**src/rtl/i2s_pcm_tx.sv**
```systemverilog
// rtl/i2s_pcm_tx.sv - I2S DSP-mode A PCM transmitter slaved to codec SCLK/LRCLK
// Optional ADC deserializer onto audio_i is built when I2S_RX_EN is defined.
module i2s_pcm_tx #(
  parameter int BITS = 48
) (
  input  logic            clk,
  input  logic            rst_n,
  input  logic            pad_sclk,
  input  logic            pad_lrclk,
  output logic            pad_din,
  input  logic            pad_dout,
  input  logic [BITS-1:0] audio_o,
  output logic            sample_req,
  output logic [BITS-1:0] audio_i,
  output logic            audio_i_valid,
  output logic            frame_err
);

  localparam int            CW       = $clog2(BITS + 1);
  localparam logic [CW-1:0] CNT_IDLE = CW'(BITS);
  localparam logic [CW-1:0] CNT_LAST = CW'(BITS - 1);

  typedef enum logic {
    IDLE  = 1'b0,
    SHIFT = 1'b1
  } state_t;

  state_t          state_q, state_d;
  logic [CW-1:0]   cnt_q, cnt_d;
  logic [BITS-1:0] tx_q, tx_d;
  logic            din_d, req_d, err_d;

  logic sclk_s1, sclk_s2, sclk_s3;
  logic lrclk_s1, lrclk_s2;
  logic sclk_rise, sclk_fall, frame_start, bit_rise;

  // lrclk shares the sclk stage depth so it is coherent with the detected edge
  always_ff @(posedge clk or negedge rst_n) begin
    if (!rst_n) begin
      sclk_s1  <= 1'b0;
      sclk_s2  <= 1'b0;
      sclk_s3  <= 1'b0;
      lrclk_s1 <= 1'b0;
      lrclk_s2 <= 1'b0;
    end else begin
      sclk_s1  <= pad_sclk;
      sclk_s2  <= sclk_s1;
      sclk_s3  <= sclk_s2;
      lrclk_s1 <= pad_lrclk;
      lrclk_s2 <= lrclk_s1;
    end
  end

  assign sclk_rise   = sclk_s2 & ~sclk_s3;
  assign sclk_fall   = ~sclk_s2 & sclk_s3;
  assign frame_start = sclk_rise & lrclk_s2;
  assign bit_rise    = sclk_rise & ~lrclk_s2 & (state_q == SHIFT);

  always_ff @(posedge clk or negedge rst_n) begin
    if (!rst_n) begin
      state_q    <= IDLE;
      cnt_q      <= CNT_IDLE;
      tx_q       <= '0;
      pad_din    <= 1'b0;
      sample_req <= 1'b0;
      frame_err  <= 1'b0;
    end else begin
      state_q    <= state_d;
      cnt_q      <= cnt_d;
      tx_q       <= tx_d;
      pad_din    <= din_d;
      sample_req <= req_d;
      frame_err  <= err_d;
    end
  end

  always_comb begin
    state_d = state_q;
    cnt_d   = cnt_q;
    tx_d    = tx_q;
    din_d   = pad_din;
    req_d   = 1'b0;
    err_d   = 1'b0;
    if (frame_start) begin
      // A restart while bits are already counted discards the partial frame
      tx_d    = audio_o;
      req_d   = 1'b1;
      cnt_d   = '0;
      state_d = SHIFT;
      err_d   = (state_q == SHIFT) && (cnt_q != '0);
    end else if (bit_rise) begin
      cnt_d = cnt_q + 1'b1;
      if (cnt_q == CNT_LAST) begin
        state_d = IDLE;
      end
    end else if (sclk_fall) begin
      if (state_q == SHIFT) begin
        din_d = tx_q[BITS-1];
        tx_d  = {tx_q[BITS-2:0], 1'b0};
      end else begin
        din_d = 1'b0;
      end
    end
  end

`ifdef I2S_RX_EN
  logic            dout_s1, dout_s2;
  logic [BITS-1:0] rx_q;
  logic            rx_last;

  assign rx_last = bit_rise && (cnt_q == CNT_LAST);

  always_ff @(posedge clk or negedge rst_n) begin
    if (!rst_n) begin
      dout_s1       <= 1'b0;
      dout_s2       <= 1'b0;
      rx_q          <= '0;
      audio_i       <= '0;
      audio_i_valid <= 1'b0;
    end else begin
      dout_s1       <= pad_dout;
      dout_s2       <= dout_s1;
      audio_i_valid <= rx_last;
      if (bit_rise) begin
        rx_q <= {rx_q[BITS-2:0], dout_s2};
      end
      if (rx_last) begin
        audio_i <= {rx_q[BITS-2:0], dout_s2};
      end
    end
  end
`else
  logic unused_dout;
  assign unused_dout   = pad_dout;
  assign audio_i       = '0;
  assign audio_i_valid = 1'b0;
`endif

endmodule

```
**config.mk**
```make
export PLATFORM = asap7
export DESIGN_NAME = i2s_pcm_tx
export DESIGN_NICKNAME = d
export VERILOG_FILES = /design/src/rtl/i2s_pcm_tx.sv
export SDC_FILE = /design/constraint.sdc
export NUM_CORES = 1
export LEC_CHECK = 0
export BUFFER_PORTS_ARGS = -buffer_cell BUFx4_ASAP7_75t_R
export CAP_MARGIN = 10
export CELL_PAD_IN_SITES_DETAIL_PLACEMENT = 2
export CELL_PAD_IN_SITES_GLOBAL_PLACEMENT = 2
export CORE_MARGIN = 0.5
export CORE_UTILIZATION = 31
export CORNER = BC
export CTS_CLUSTER_DIAMETER = 20
export CTS_CLUSTER_SIZE = 12
export DETAILED_ROUTE_END_ITERATION = 10
export MAX_ROUTING_LAYER = M5
export PLACE_DENSITY_LB_ADDON = 0.3
export RECOVER_POWER = 50
export SLEW_MARGIN = 40
export SYNTH_ARGS = -nofsm -noshare
export SYNTH_HDL_FRONTEND = slang
export SYNTH_SLANG_ARGS = --single-unit
```
**constraint.sdc**
```tcl
# times in ps, capacitances in fF
create_clock -name clk -period 154 [get_ports clk]
set_input_delay 7.7 -clock clk [delete_from_list [all_inputs] [get_ports clk]]
set_output_delay 7.7 -clock clk [all_outputs]
set_load 0.5 [all_outputs]
```
== Word level (Yosys, flattened, before mapping) ==
Index checks and enable logic that the tools add are counted.
Word-level totals
  register bits after elaboration: 63
  word-level logic and storage cells: 45
Cells by class
  equal/unequal tests: 2
  add/subtract/negate cells: 1
  bitwise gates (word level): 10
  reductions and logical operators: 9
  muxes and demuxes: 12
Operators with widths (count)
  2-to-1 mux 48 bit: 4
  2-to-1 mux 6 bit: 2
  nonzero test 2 bit: 4
  adder 6 x 1 -> 6 bit (second input constant): 1
  == test 6 bit (second input constant): 1
  2-to-1 mux 1 bit: 6
  AND reduction 3 bit: 2
  nonzero test 6 bit: 1
  AND 1 bit: 5
  NOT 1 bit: 5
  inequality test 2 bit (second input constant): 1
  AND reduction 2 bit: 1
  logical AND 1 bit: 1

== Logic depth before layout (Yosys ltp) ==
Gate-level depths: netlist of the first run.
  depth in word-level cells: 6
  depth in mapped cells: 7
  depth with buffers taken out: 4

== Worst setup path after synthesis of the first run ==
OpenSTA, ideal clock, no wires.
  path kind: register to register
  start: register sclk_s3
  end: register tx_q[1]
  library setup time: 14.8 ps
  setup slack: -20.5 ps
  clock period less this slack: 174.5 ps
  arrival: 159.7 ps
  stages on the path, launching flop included: 8
  path through: DFFASRHQNx1 INVx2 OR3x1 BUFx6f OAI21x1 BUFx6f BUFx6f OA222x2
On the way
  cells in the longest elaborated chain, start to end: 6
  elaborated cells between the ends (all ways): 11
RTL lines
  from (decl): line 33  | logic sclk_s1, sclk_s2, sclk_s3;
  from (signal assigned): line 48  | sclk_s3 <= sclk_s2;
  NOT 1 bit: line 54  | assign sclk_rise = sclk_s2 & ~sclk_s3;
  AND 1 bit: line 54
  AND 1 bit (2 in series): line 57  | assign bit_rise = sclk_rise & ~lrclk_s2 & (state_q == SHIFT);
  inequality test 2 bit (no line)
  AND reduction 3 bit (no line)
  to (signal assigned): line 70  | tx_q <= tx_d;
  to (decl): line 30  | logic [BITS-1:0] tx_q, tx_d;
Several ways; a longest one is shown, not always the timed one.
A chain may end at the register's enable or synchronous reset.

== Worst setup path after layout of the first run ==
  start: register sclk_s2
  end: register tx_q[0]
On the way
  cells in the longest elaborated chain, start to end: 5
  elaborated cells between the ends (all ways): 11
RTL lines
  from (decl): line 33
  from (signal assigned): line 47  | sclk_s2 <= sclk_s1;
  AND 1 bit: line 54
  AND 1 bit (2 in series): line 57
  inequality test 2 bit (no line)
  AND reduction 3 bit (no line)
Several ways; a longest one is shown, not always the timed one.

==> results of run 1 <==
==> cells in the mapped netlist <==
library cell / instances / share of area
XOR2x2: 2 / 0.0067
TIEHIx1: 1 / 0.00092
OA222x2: 45 / 0.17
AO21x1: 2 / 0.0037
OA211x2: 1 / 0.0025
INVx2: 1 / 0.0012
INVx1: 59 / 0.054
NAND2x1: 47 / 0.086
OR4x1: 5 / 0.011
BUFx2: 64 / 0.098
OA21x2: 1 / 0.0021
OAI22x1: 1 / 0.0031
BUFx4f: 1 / 0.0025
AND3x1: 4 / 0.0074
AND2x2: 2 / 0.0037
OA33x2: 2 / 0.0061
DFFASRHQNx1: 63 / 0.50
TIELOx1: 1 / 0.00092
OR3x1: 4 / 0.0074
AND4x1: 1 / 0.0021
BUFx3: 2 / 0.0037
OAI21x1: 7 / 0.017
BUFx6f: 4 / 0.012
==> flip-flops by register name, indices dropped and copies added, names as in the netlist <==
register / flops
lrclk_s1: 1
sclk_s1: 1
sample_req: 1
lrclk_s2: 1
frame_err: 1
sclk_s2: 1
cnt_q: 6
pad_din: 1
state_q: 1
tx_q: 48
sclk_s3: 1
==> area by class of cell <==
type                       count  area [sq um]  area share
clock buffer                  15          1.62      0.0240
inverter                      60          2.65      0.0394
multi-input combinational    124          15.5       0.229
sequential                    63          23.9       0.354
tap                           90          2.62      0.0389
tie                          112          4.90      0.0727
timing repair buffer         189          16.3       0.241
==> path summary, 6_finish.rpt <==
kind | from | to | cells past startpoint
worst max register to register | sclk_s2 | tx_q[0] | 6
worst min register to register | lrclk_s1 | lrclk_s2 | 1
worst max-delay path | sclk_s2 | tx_q[0] | 6
min in group asynchronous | rst_n | tx_q[11] | 5
max in group asynchronous | rst_n | cnt_q[5] | 5
worst min-delay path | audio_o[0] | tx_q[0] | 5
==> power by group <==
part | switching [mW] | total [mW] | leakage, nW | internal (mW)
Sequential | 0.0997 | 0.831 | 7.59 | 0.732
Clock | 0.214 | 0.458 | 1.24 | 0.244
Combinational | 0.220 | 0.567 | 23.1 | 0.346
==> worst register-to-register path, delay by kind of cell (launching register included) <==
family / cells / stage delay, ps
DFF: 1 / 49
buffers and inverters: 3 / 59
AOI/OAI and AO/OA: 2 / 28
and+or+nand+nor: 1 / 15
==> metal layers <==
metal / track usage / vias up / part of all wire
M2: 0.176 / 2162 / 0.38
M1: - / 1417 / -
M5: 0.0347 / 0 / 0.047
M4: 0.0217 / 67 / 0.061
M6: - / 0 / 0
M7: - / - / 0
M3: 0.173 / 219 / 0.51
==> placed cells by master (no fill, tap or decap) <==
cell,netlist,layout
AND2x2,2,2
AND3x1,4,4
AND4x1,1,1
AO21x1,2,2
BUFx10,0,2
BUFx12,0,1
BUFx2,64,112
BUFx3,2,20
BUFx4,0,63
BUFx6f,4,5
BUFx8,0,1
DFFASRHQNx1,63,63
INVx1,59,58
INVx2,1,2
NAND2x1,47,47
OA211x2,1,1
OA21x2,1,1
OA222x2,45,45
OA33x2,2,2
OAI21x1,7,7
OAI22x1,1,1
OR3x1,4,3
OR3x2,0,1
OR4x1,5,5
TIEHIx1,1,63
TIELOx1,1,49
XOR2x2,2,2
==> repair_timing <==
| action | in CTS | in global routing |
|---|---|---|
| setup buffers | 4 | 0 |
| endpoints found under the setup margin | 53 | 54 |
| gates resized for setup | 1 | 2 |
| hold buffers | 106 | 0 |
| hold endpoints to repair | 79 | 0 |
| pin swaps | 4 | 5 |
==> logic make-up (layout without fill, tap and decap cells) <==
kind of cell	after synthesis	after routing
xor+xnor	2	2
flops	63	63
simple gates	63	63
compound gates	59	59
other cells	2	112
buf+inv	131	264
==> through the flow <==
step	area, sq um	utilization	hold slack [ps]	total power, mW
floorplan	52.5	-	-18.1	1.24
global placement	57.7	0.385	13.9	1.33
detailed placement	57.7	0.385	14.0	1.34
CTS	67.4	0.450	1.50	1.85
global route	67.4	0.451	1.85	1.92
finish	67.4	0.451	3.70	1.86
==> flow_summary.ini, run 1 <==
[global_route]
grt_start_max_net_pins = 41
grt_util_overall = 0.108
first_pass_grt_wire_length_mm = 1.90
grt_pass1_vias = 3980
globalRoute.totalOverflow = 0

[placement]
placedCellCount = 528
hpwl_um = 693
total_of_buffers_placed_on_input_and_output_ports = 54
gp_congestion = 0.564
placement.setup.worst_slack_ps = -11.0

[outcome]
violations = negative setup slack
result_of_the_run = finished, violations left

[cells_and_area]
fillerInstances = 1032
final-instance-count-excl-fill = 653
areaGrowthSynthToFinish_pct = 41.6
antennaDiodeCount = 0
final_layout_size_suffix_gt1_frac = 0.462
design.final.nets = 612

[clock_network]
clockBufferDepth = 2
tritoncts = done
clk_pin_slew_worst_paths_ps = 16
cts_max_level = 3
num_cts_buffers = 9
cts-root-buf = BUFx4
clock_sinks = 63
clk-insertion-delay-late_ps = 46

[setup_path]
ff2ff_setup_slack_ps = -11
critical_path_peak_fanout = 8
worst_path_max_delay_cell = DFFASRHQNx1
critPathRequiredTime_ps = 185
worstPathArrival_ps = 196
critical_path.cell_chain = BUFx3 > NAND2x1 > OAI21x1 > BUFx3 > BUFx3 > OAI22x1
crit_type = flip-flop to flip-flop
critical_path.endpoint_type = flip-flop
critPathTopFamily = buffers and inverters
critical-path-max-stage-delay_ps = 49
worstSetupStartpointType = flip-flop
worst_path_most_repeated_cell = BUFx3
cp_num_buf_inv = 3

[timing]
timing.final.crit_period_ps = 165
grt_setup_unrepaired = yes
least_setup_slack_across_all_paths_after_layout_ps = -11.5
actual_slew_at_the_worst_max_slew_pin_ps = 109
slew-limit-headroom = 0.659
final.period_utilization = 1.07
setup_tns_ps = -420
finalClockSkew_ps = 3.00
slew_viol_final = 0
number_of_hold_violations_in_the_final_report = 0
maxClockFrequency_mhz = 6040
report.final.setup_viol = 51

[route]
drtPass1Iterations = 4
final_wirelength_mm = 1.17
wl_m4_um = 71
post_drt_via_cell_ratio = 5.92
drc = 0
drt_iter0_drc = 86
num_vias = 3865
count_of_nets_left_with_antenna_violations_after_detail_routing = 0
post_drt_wl_per_cell_um = 1.78
routed-wl-m3_um = 597
wl_m2_um = 441

[logic_synthesis]
synthesis_stage_register_bit_count = 63
yosysUniqueCellTypes = 23
adder_cell_share_of_the_synthesized_area = 0
syn_area_sq_um = 47.6
synth_simple_gate_area_share = 0.118
synth_comb_area_leader = compound AO/OA/AOI/OAI gates
yosysWarnings = 1
syn-instance-count = 320
seq_area_frac_synth = 0.502
synth_xor_area_frac = 0.00674
share_of_the_synthesized_area_in_compound_gates_ao_oa_aoi_oai = 0.200
synth.avg_cell_area_sq_um = 0.149

[worst_hold_path]
worstHoldPathType = input pin to flip-flop

[floorplanning]
ioPinCount = 105
die_w_um = 13.4
die_height_um = 13.4
placement_rows = 45
core_region_area_sq_um = 150
die-area_sq_um = 179
starting_utilization_of_the_core_area = 0.318

[flow_run]
max_cap_viol_count = 0

[power]
peakVddDrop_mv = 5.72
p_leak_nw = 31.9
p_per_area_mw_per_mm2 = 27500
No activity file was read; power rests on OpenSTA's default activity.
==> run 2: changes to the inputs <==
Clock period 154 ps to 140 ps, I/O delays scaled along.
==> run 2 against run 1 <==
  * The flow still finishes with violations (negative setup slack)
  * First-iteration DRC count rose by 27%
  * Highest routed layer unchanged
  * Register-to-register slack lost 23 ps
  * Clock power is 9.2% higher
  * Core utilization grew 1.8 points
  * Critical endpoint is now tx_q[16]
  * Global-route usage is 0.60 points higher
  * Count of clock-buffer cells in the layout unchanged
  * Cell count increased by 3.1%
  * Setup slack worse by 23 ps
  * Combinational power grew 17%
  * Critical path depth shrank 1
  * Via count grew 1.9%
  * Non-clock buffer count rose by 20
==> flow_summary.ini, run 2 (same netlist as run 1, synthesis figures left out) <==
[route]
drt_iter0_drc = 109
post_drt_via_cell_ratio = 5.85
count_of_nets_left_with_antenna_violations_after_detail_routing = 0
post_drt_wl_per_cell_um = 1.85
num_vias = 3939
drtPass1Iterations = 3
final_wirelength_mm = 1.24
drc = 0
wl_m4_um = 79
wl_m2_um = 477
routed-wl-m3_um = 637

[clock_network]
clock_sinks = 63
clockBufferDepth = 2
num_cts_buffers = 9
cts_max_level = 3
tritoncts = done
clk-insertion-delay-late_ps = 45
cts-root-buf = BUFx4
clk_pin_slew_worst_paths_ps = 15

[cells_and_area]
design.final.nets = 632
reg_top3 = tx_q x48, cnt_q x6
commonest_cells_after_routing_fill_and_taps_aside = BUFx2 (115), BUFx4 (63), DFFASRHQNx1 (63), TIEHIx1 (63), INVx1 (56)
final_layout_size_suffix_gt1_frac = 0.485
finish.instance_area_sq_um = 70.1
final-instance-count-excl-fill = 673
final_common_cell = BUFx2
max_flop_register = tx_q
areaGrowthSynthToFinish_pct = 47.2
antennaDiodeCount = 0
largest_register_ff_count = 48

[setup_path]
cp_num_buf_inv = 3
critical_path_peak_fanout = 39
critical-path-max-stage-delay_ps = 47
worstPathArrival_ps = 207
critical_path.cell_chain = INVx2 > OR3x2 > BUFx3 > BUFx6f > OA222x2
critPathRequiredTime_ps = 172
crit_type = flip-flop to flip-flop
critical_path.endpoint_type = flip-flop
critPathTopFamily = buffers and inverters
worstSetupStartpointType = flip-flop
worst_path_max_delay_cell = DFFASRHQNx1

[global_route]
grt_pass1_vias = 4046
grt_start_max_net_pins = 40
grt_util_overall = 0.114
layer_carrying_the_most_global_route_usage = M2
global_route.usage.m3 = 0.184
globalRoute.totalOverflow = 0
first_pass_grt_wire_length_mm = 1.97
m4_usage_in_global_routing = 0.0226
gr-usage-m2 = 0.189

[power]
p_leak_nw = 35.4
peakVddDrop_mv = 5.86
p_per_area_mw_per_mm2 = 29700
power.total_mw = 2.08

[floorplanning]
starting_utilization_of_the_core_area = 0.318
die_height_um = 13.4
placement_rows = 45
ioPinCount = 105
core_region_area_sq_um = 150
die_w_um = 13.4
die-area_sq_um = 179

[timing]
final.period_utilization = 1.24
final_worst_hold_slack_ps = 2.88
slew-limit-headroom = 0.616
timing.final.crit_period_ps = 174
least_setup_slack_across_all_paths_after_layout_ps = -34.2
grt_setup_unrepaired = yes
finalClockSkew_ps = 2.19
number_of_hold_violations_in_the_final_report = 0
report.final.setup_viol = 58
actual_slew_at_the_worst_max_slew_pin_ps = 123
slew_viol_final = 0
maxClockFrequency_mhz = 5740

[placement]
placement.setup.worst_slack_ps = -25.8
hpwl_um = 736
total_of_buffers_placed_on_input_and_output_ports = 54
gp_congestion = 0.576
place_area_sq_um = 57.9
placedCellCount = 531

[outcome]
result_of_the_run = finished, violations left
violations = negative setup slack

[worst_hold_path]
worstHoldPathType = input pin to flip-flop

[flow_run]
max_cap_viol_count = 0
## run 2: layout make-up
cell class | instances | area [sq um]
multi-input combinational | 124 | 15.5
tap | 90 | 2.62
tie | 112 | 4.90
fill | 1045 | 79.5
sequential | 63 | 23.9
inverter | 60 | 2.73
clock buffer | 15 | 1.62
timing repair buffer | 209 | 18.8
## run 2: per-stage QoR
stage	utilization	TNS [ps]
floorplan	-	-1432
global placement	0.387	-960
detailed placement	0.387	-1211
CTS	0.464	-1305
global route	0.468	-1857
finish	0.468	-1616
## run 2: path summary, 6_finish.rpt
kind	startpoint	end	slack [ps]	cells past startpoint
worst min-delay path	audio_o[30]	tx_q[30]	3	5
min in group asynchronous	rst_n	tx_q[40]	12	5
worst max register to register	sclk_s3	tx_q[16]	-34	5
max in group asynchronous	rst_n	cnt_q[3]	77	5
worst max-delay path	sclk_s3	tx_q[16]	-34	5
worst min register to register	lrclk_s1	lrclk_s2	32	1
## run 2: where the power goes
part	internal, mW	switching (mW)
Sequential	0.805	0.112
Combinational	0.409	0.255
Clock	0.269	0.232
## run 2: repair_timing
action	CTS	global route
gates resized for setup	19	11
endpoints found under the hold margin	86	1
setup endpoints to repair	58	58
pin swaps	13	0
setup buffers	11	2
cloned	6	0
hold buffers	107	1
## run 2: layer usage
layer  vias up  part of all wire
M1        1457                 -
M4          70             0.064
M5           0             0.039
M7           -                 0
M2        2187              0.38
M3         225              0.51
M6           0                 0
## run 2: worst reg2reg max path, delay by kind of cell (launching register included)
kind | cells | stage delay [ps]
AO/OA/AOI/OAI | 1 | 49
AND/OR/NAND/NOR | 1 | 17
buffers and inverters | 3 | 48
flip-flops | 1 | 47
==> run 3: changes to the inputs <==
Settings changed: ABC_AREA from default to 1, ABC_CLOCK_PERIOD_IN_PS from default to 140, CORE_UTILIZATION 31 to 32.
==> run 3 against run 2 <==
  * The run still ends with negative setup slack unresolved
  * First-iteration DRC count is 13% higher
  * Area after synthesis rose by 15%
  * Clock skew increased by 0.72 ps
  * Combinational power decreased by 5.4%
  * Critical path depth grew 2
  * Sequential share of layout area fell by 3.3 points
  * Cell count rose by 9.7%
  * Clock power grew 2%
  * Non-clock buffer count decreased by 2
  * Die area is 10% higher
  * Sequential cell count is the same
==> flow_summary.ini, run 3 <==
[route]
post_drt_via_cell_ratio = 5.62
routed-wl-m3_um = 652
drt_iter0_drc = 123
drtPass1Iterations = 3
post_drt_wl_per_cell_um = 1.71
count_of_nets_left_with_antenna_violations_after_detail_routing = 0
num_vias = 4148
drc = 0
wl_m2_um = 490
wl_m4_um = 61
final_wirelength_mm = 1.26

[logic_synthesis]
syn_area_sq_um = 54.6
synth_xor_area_frac = 0
dominantRegCellSynth = DFFASRHQNx1
synth-async-reset-ratio = 1.00
synthMostInstantiatedCell = DFFASRHQNx1
synthesis_stage_register_bit_count = 63
synth.avg_cell_area_sq_um = 0.142
adder_cell_share_of_the_synthesized_area = 0
share_of_the_synthesized_area_in_compound_gates_ao_oa_aoi_oai = 0.203
seq_area_frac_synth = 0.438
synth_comb_area_leader = simple AND/OR/NAND/NOR gates
fraction_of_synthesized_cell_area_taken_by_the_top_area_cell_type = 0.438
yosysUniqueCellTypes = 27
netlist.top_cell.by_area = DFFASRHQNx1
yosysWarnings = 1
synth_area_leaders = DFFASRHQNx1 (44%), AOI21x1 (9.4%), BUFx2 (7.9%), AND3x1 (7.2%), AO21x1 (7.1%)
synth_simple_gate_area_share = 0.222
synth_common_cells = DFFASRHQNx1 (63), BUFx2 (59), AND3x1 (45)
syn-instance-count = 383

[outcome]
violations = negative setup slack
result_of_the_run = finished, violations left

[clock_network]
tritoncts = done
clockBufferDepth = 2
clock_sinks = 63
cts-root-buf = BUFx4
clk_pin_slew_worst_paths_ps = 15
clk-insertion-delay-late_ps = 46
cts_max_level = 3
num_cts_buffers = 9

[setup_path]
crit_type = flip-flop to flip-flop
critical_path.cell_chain = NOR2x2 > NAND2x2 > INVx4 > BUFx12f > BUFx6f > NAND2x2 > AOI21x1
critical-path-max-stage-delay_ps = 57
worstSetupStartpointType = flip-flop
worst_path_max_delay_cell = DFFASRHQNx1
critPathRequiredTime_ps = 172
critical_path.endpoint_type = flip-flop
worstPathArrival_ps = 200
critical_path_peak_fanout = 19
worst_path_most_repeated_cell = NAND2x2

[global_route]
grt_pass1_vias = 4341
grt_util_overall = 0.106
first_pass_grt_wire_length_mm = 2.04
grt_start_max_net_pins = 31
globalRoute.totalOverflow = 0

[cells_and_area]
largest_register_ff_count = 48
antennaDiodeCount = 0
ff_latch_area_sq_um = 23.9
final-instance-count-excl-fill = 738
multi_input_comb_area_sq_um = 23.5
reg_top3 = tx_q x48, cnt_q x6
design.final.nets = 691
post-route-util = 0.459
commonest_cells_after_routing_fill_and_taps_aside = BUFx2 (113), BUFx4 (63), DFFASRHQNx1 (63), TIEHIx1 (63), TIELOx1 (49)
fillerInstances = 1128
final_common_cell = BUFx2
final_layout_size_suffix_gt1_frac = 0.414
areaGrowthSynthToFinish_pct = 42.0
max_flop_register = tx_q

[timing]
actual_slew_at_the_worst_max_slew_pin_ps = 106
slew-limit-headroom = 0.670
timing.final.crit_period_ps = 168
slew_viol_final = 0
least_setup_slack_across_all_paths_after_layout_ps = -28.1
report.final.setup_viol = 56
maxClockFrequency_mhz = 5950
final_worst_hold_slack_ps = 2.41
grt_setup_unrepaired = yes
number_of_hold_violations_in_the_final_report = 0
finalClockSkew_ps = 2.91
final.period_utilization = 1.20

[placement]
placement.setup.worst_slack_ps = -25.2
placedCellCount = 609
gp_congestion = 0.568
total_of_buffers_placed_on_input_and_output_ports = 54
hpwl_um = 817

[power]
p_per_area_mw_per_mm2 = 25800
p_leak_nw = 43.1
peakVddDrop_mv = 5.31
power.total_mw = 2.00

[worst_hold_path]
worstHoldPathType = input pin to flip-flop

[floorplanning]
starting_utilization_of_the_core_area = 0.323
die-area_sq_um = 198
placement_rows = 48
core_region_area_sq_um = 169
die_w_um = 14.1
die_height_um = 14.1
ioPinCount = 105

[flow_run]
max_cap_viol_count = 0
-- run 3: changes by cell type after synthesis, moves of 22 or more --
cell / delta
AOI21x1: +44
AND3x1: +41
INVx1: -42
AO21x1: +42
NAND2x2: +22
OA222x2: -45
-- run 3: logic make-up (layout without fill, tap and decap cells) --
family          Yosys count  after routing
compound gates          106            106
buf+inv                  94            243
flops                    63             63
other cells               2            112
simple gates            118            118
-- run 3: final timing paths --
path / from / slack, ps / cells after the start / end
max in group asynchronous: rst_n / 56 / 5 / cnt_q[5]
max: sclk_s2 / -28 / 7 / tx_q[33]
min: audio_o[38] / 2 / 5 / tx_q[38]
min in group asynchronous: rst_n / 22 / 5 / sample_req
max reg2reg: sclk_s2 / -28 / 7 / tx_q[33]
min reg2reg: lrclk_s1 / 31 / 1 / lrclk_s2
-- run 3: routing by layer --
layer / up-vias / track usage / share of wire
M7: - / - / 0
M6: 0 / - / 0
M5: 0 / 0.0314 / 0.047
M4: 79 / 0.0203 / 0.048
M3: 185 / 0.170 / 0.52
M2: 2273 / 0.175 / 0.39
M1: 1611 / - / -
-- run 3: timing repair --
item | CTS | global route
setup buffers | 2 | 1
resized for setup | 12 | 21
endpoints found under the hold margin | 80 | 0
pin swaps | 23 | 11
hold buffers | 108 | 0
setup endpoints to repair | 56 | 56
gates cloned | 0 | 3
-- run 3: where the power goes --
part | total (mW) | internal (mW) | switching, mW
Sequential | 0.858 | 0.770 | 0.0882
Combinational | 0.628 | 0.337 | 0.291
Clock | 0.512 | 0.276 | 0.237
Total | 2.00 | 1.38 | 0.616
-- run 3: layout make-up --
cell class,count,area share
flip-flops and latches,63,0.308
inverters,21,0.0137
clock buffers,15,0.0215
well taps,96,0.0361
repair buffers,207,0.253
tie cells,112,0.0633
multi-input cells,224,0.304
-- run 3: through the flow --
stage | area (sq um) | setup TNS [ps]
CTS | 76.2 | -1304
detailed placement | 66.0 | -1212
floorplan | 59.7 | -1334
global placement | 66.0 | -1108
finish | 77.4 | -1340
global route | 77.4 | -1601
-- run 3: worst max-delay path, delay by kind of cell, from the launching register on --
| family | cells | cell delay (ps) |
|---|---|---|
| AO/OA/AOI/OAI | 1 | 8 |
| buffers and inverters | 3 | 50 |
| flip-flops | 1 | 57 |
| AND/OR/NAND/NOR | 3 | 34 |
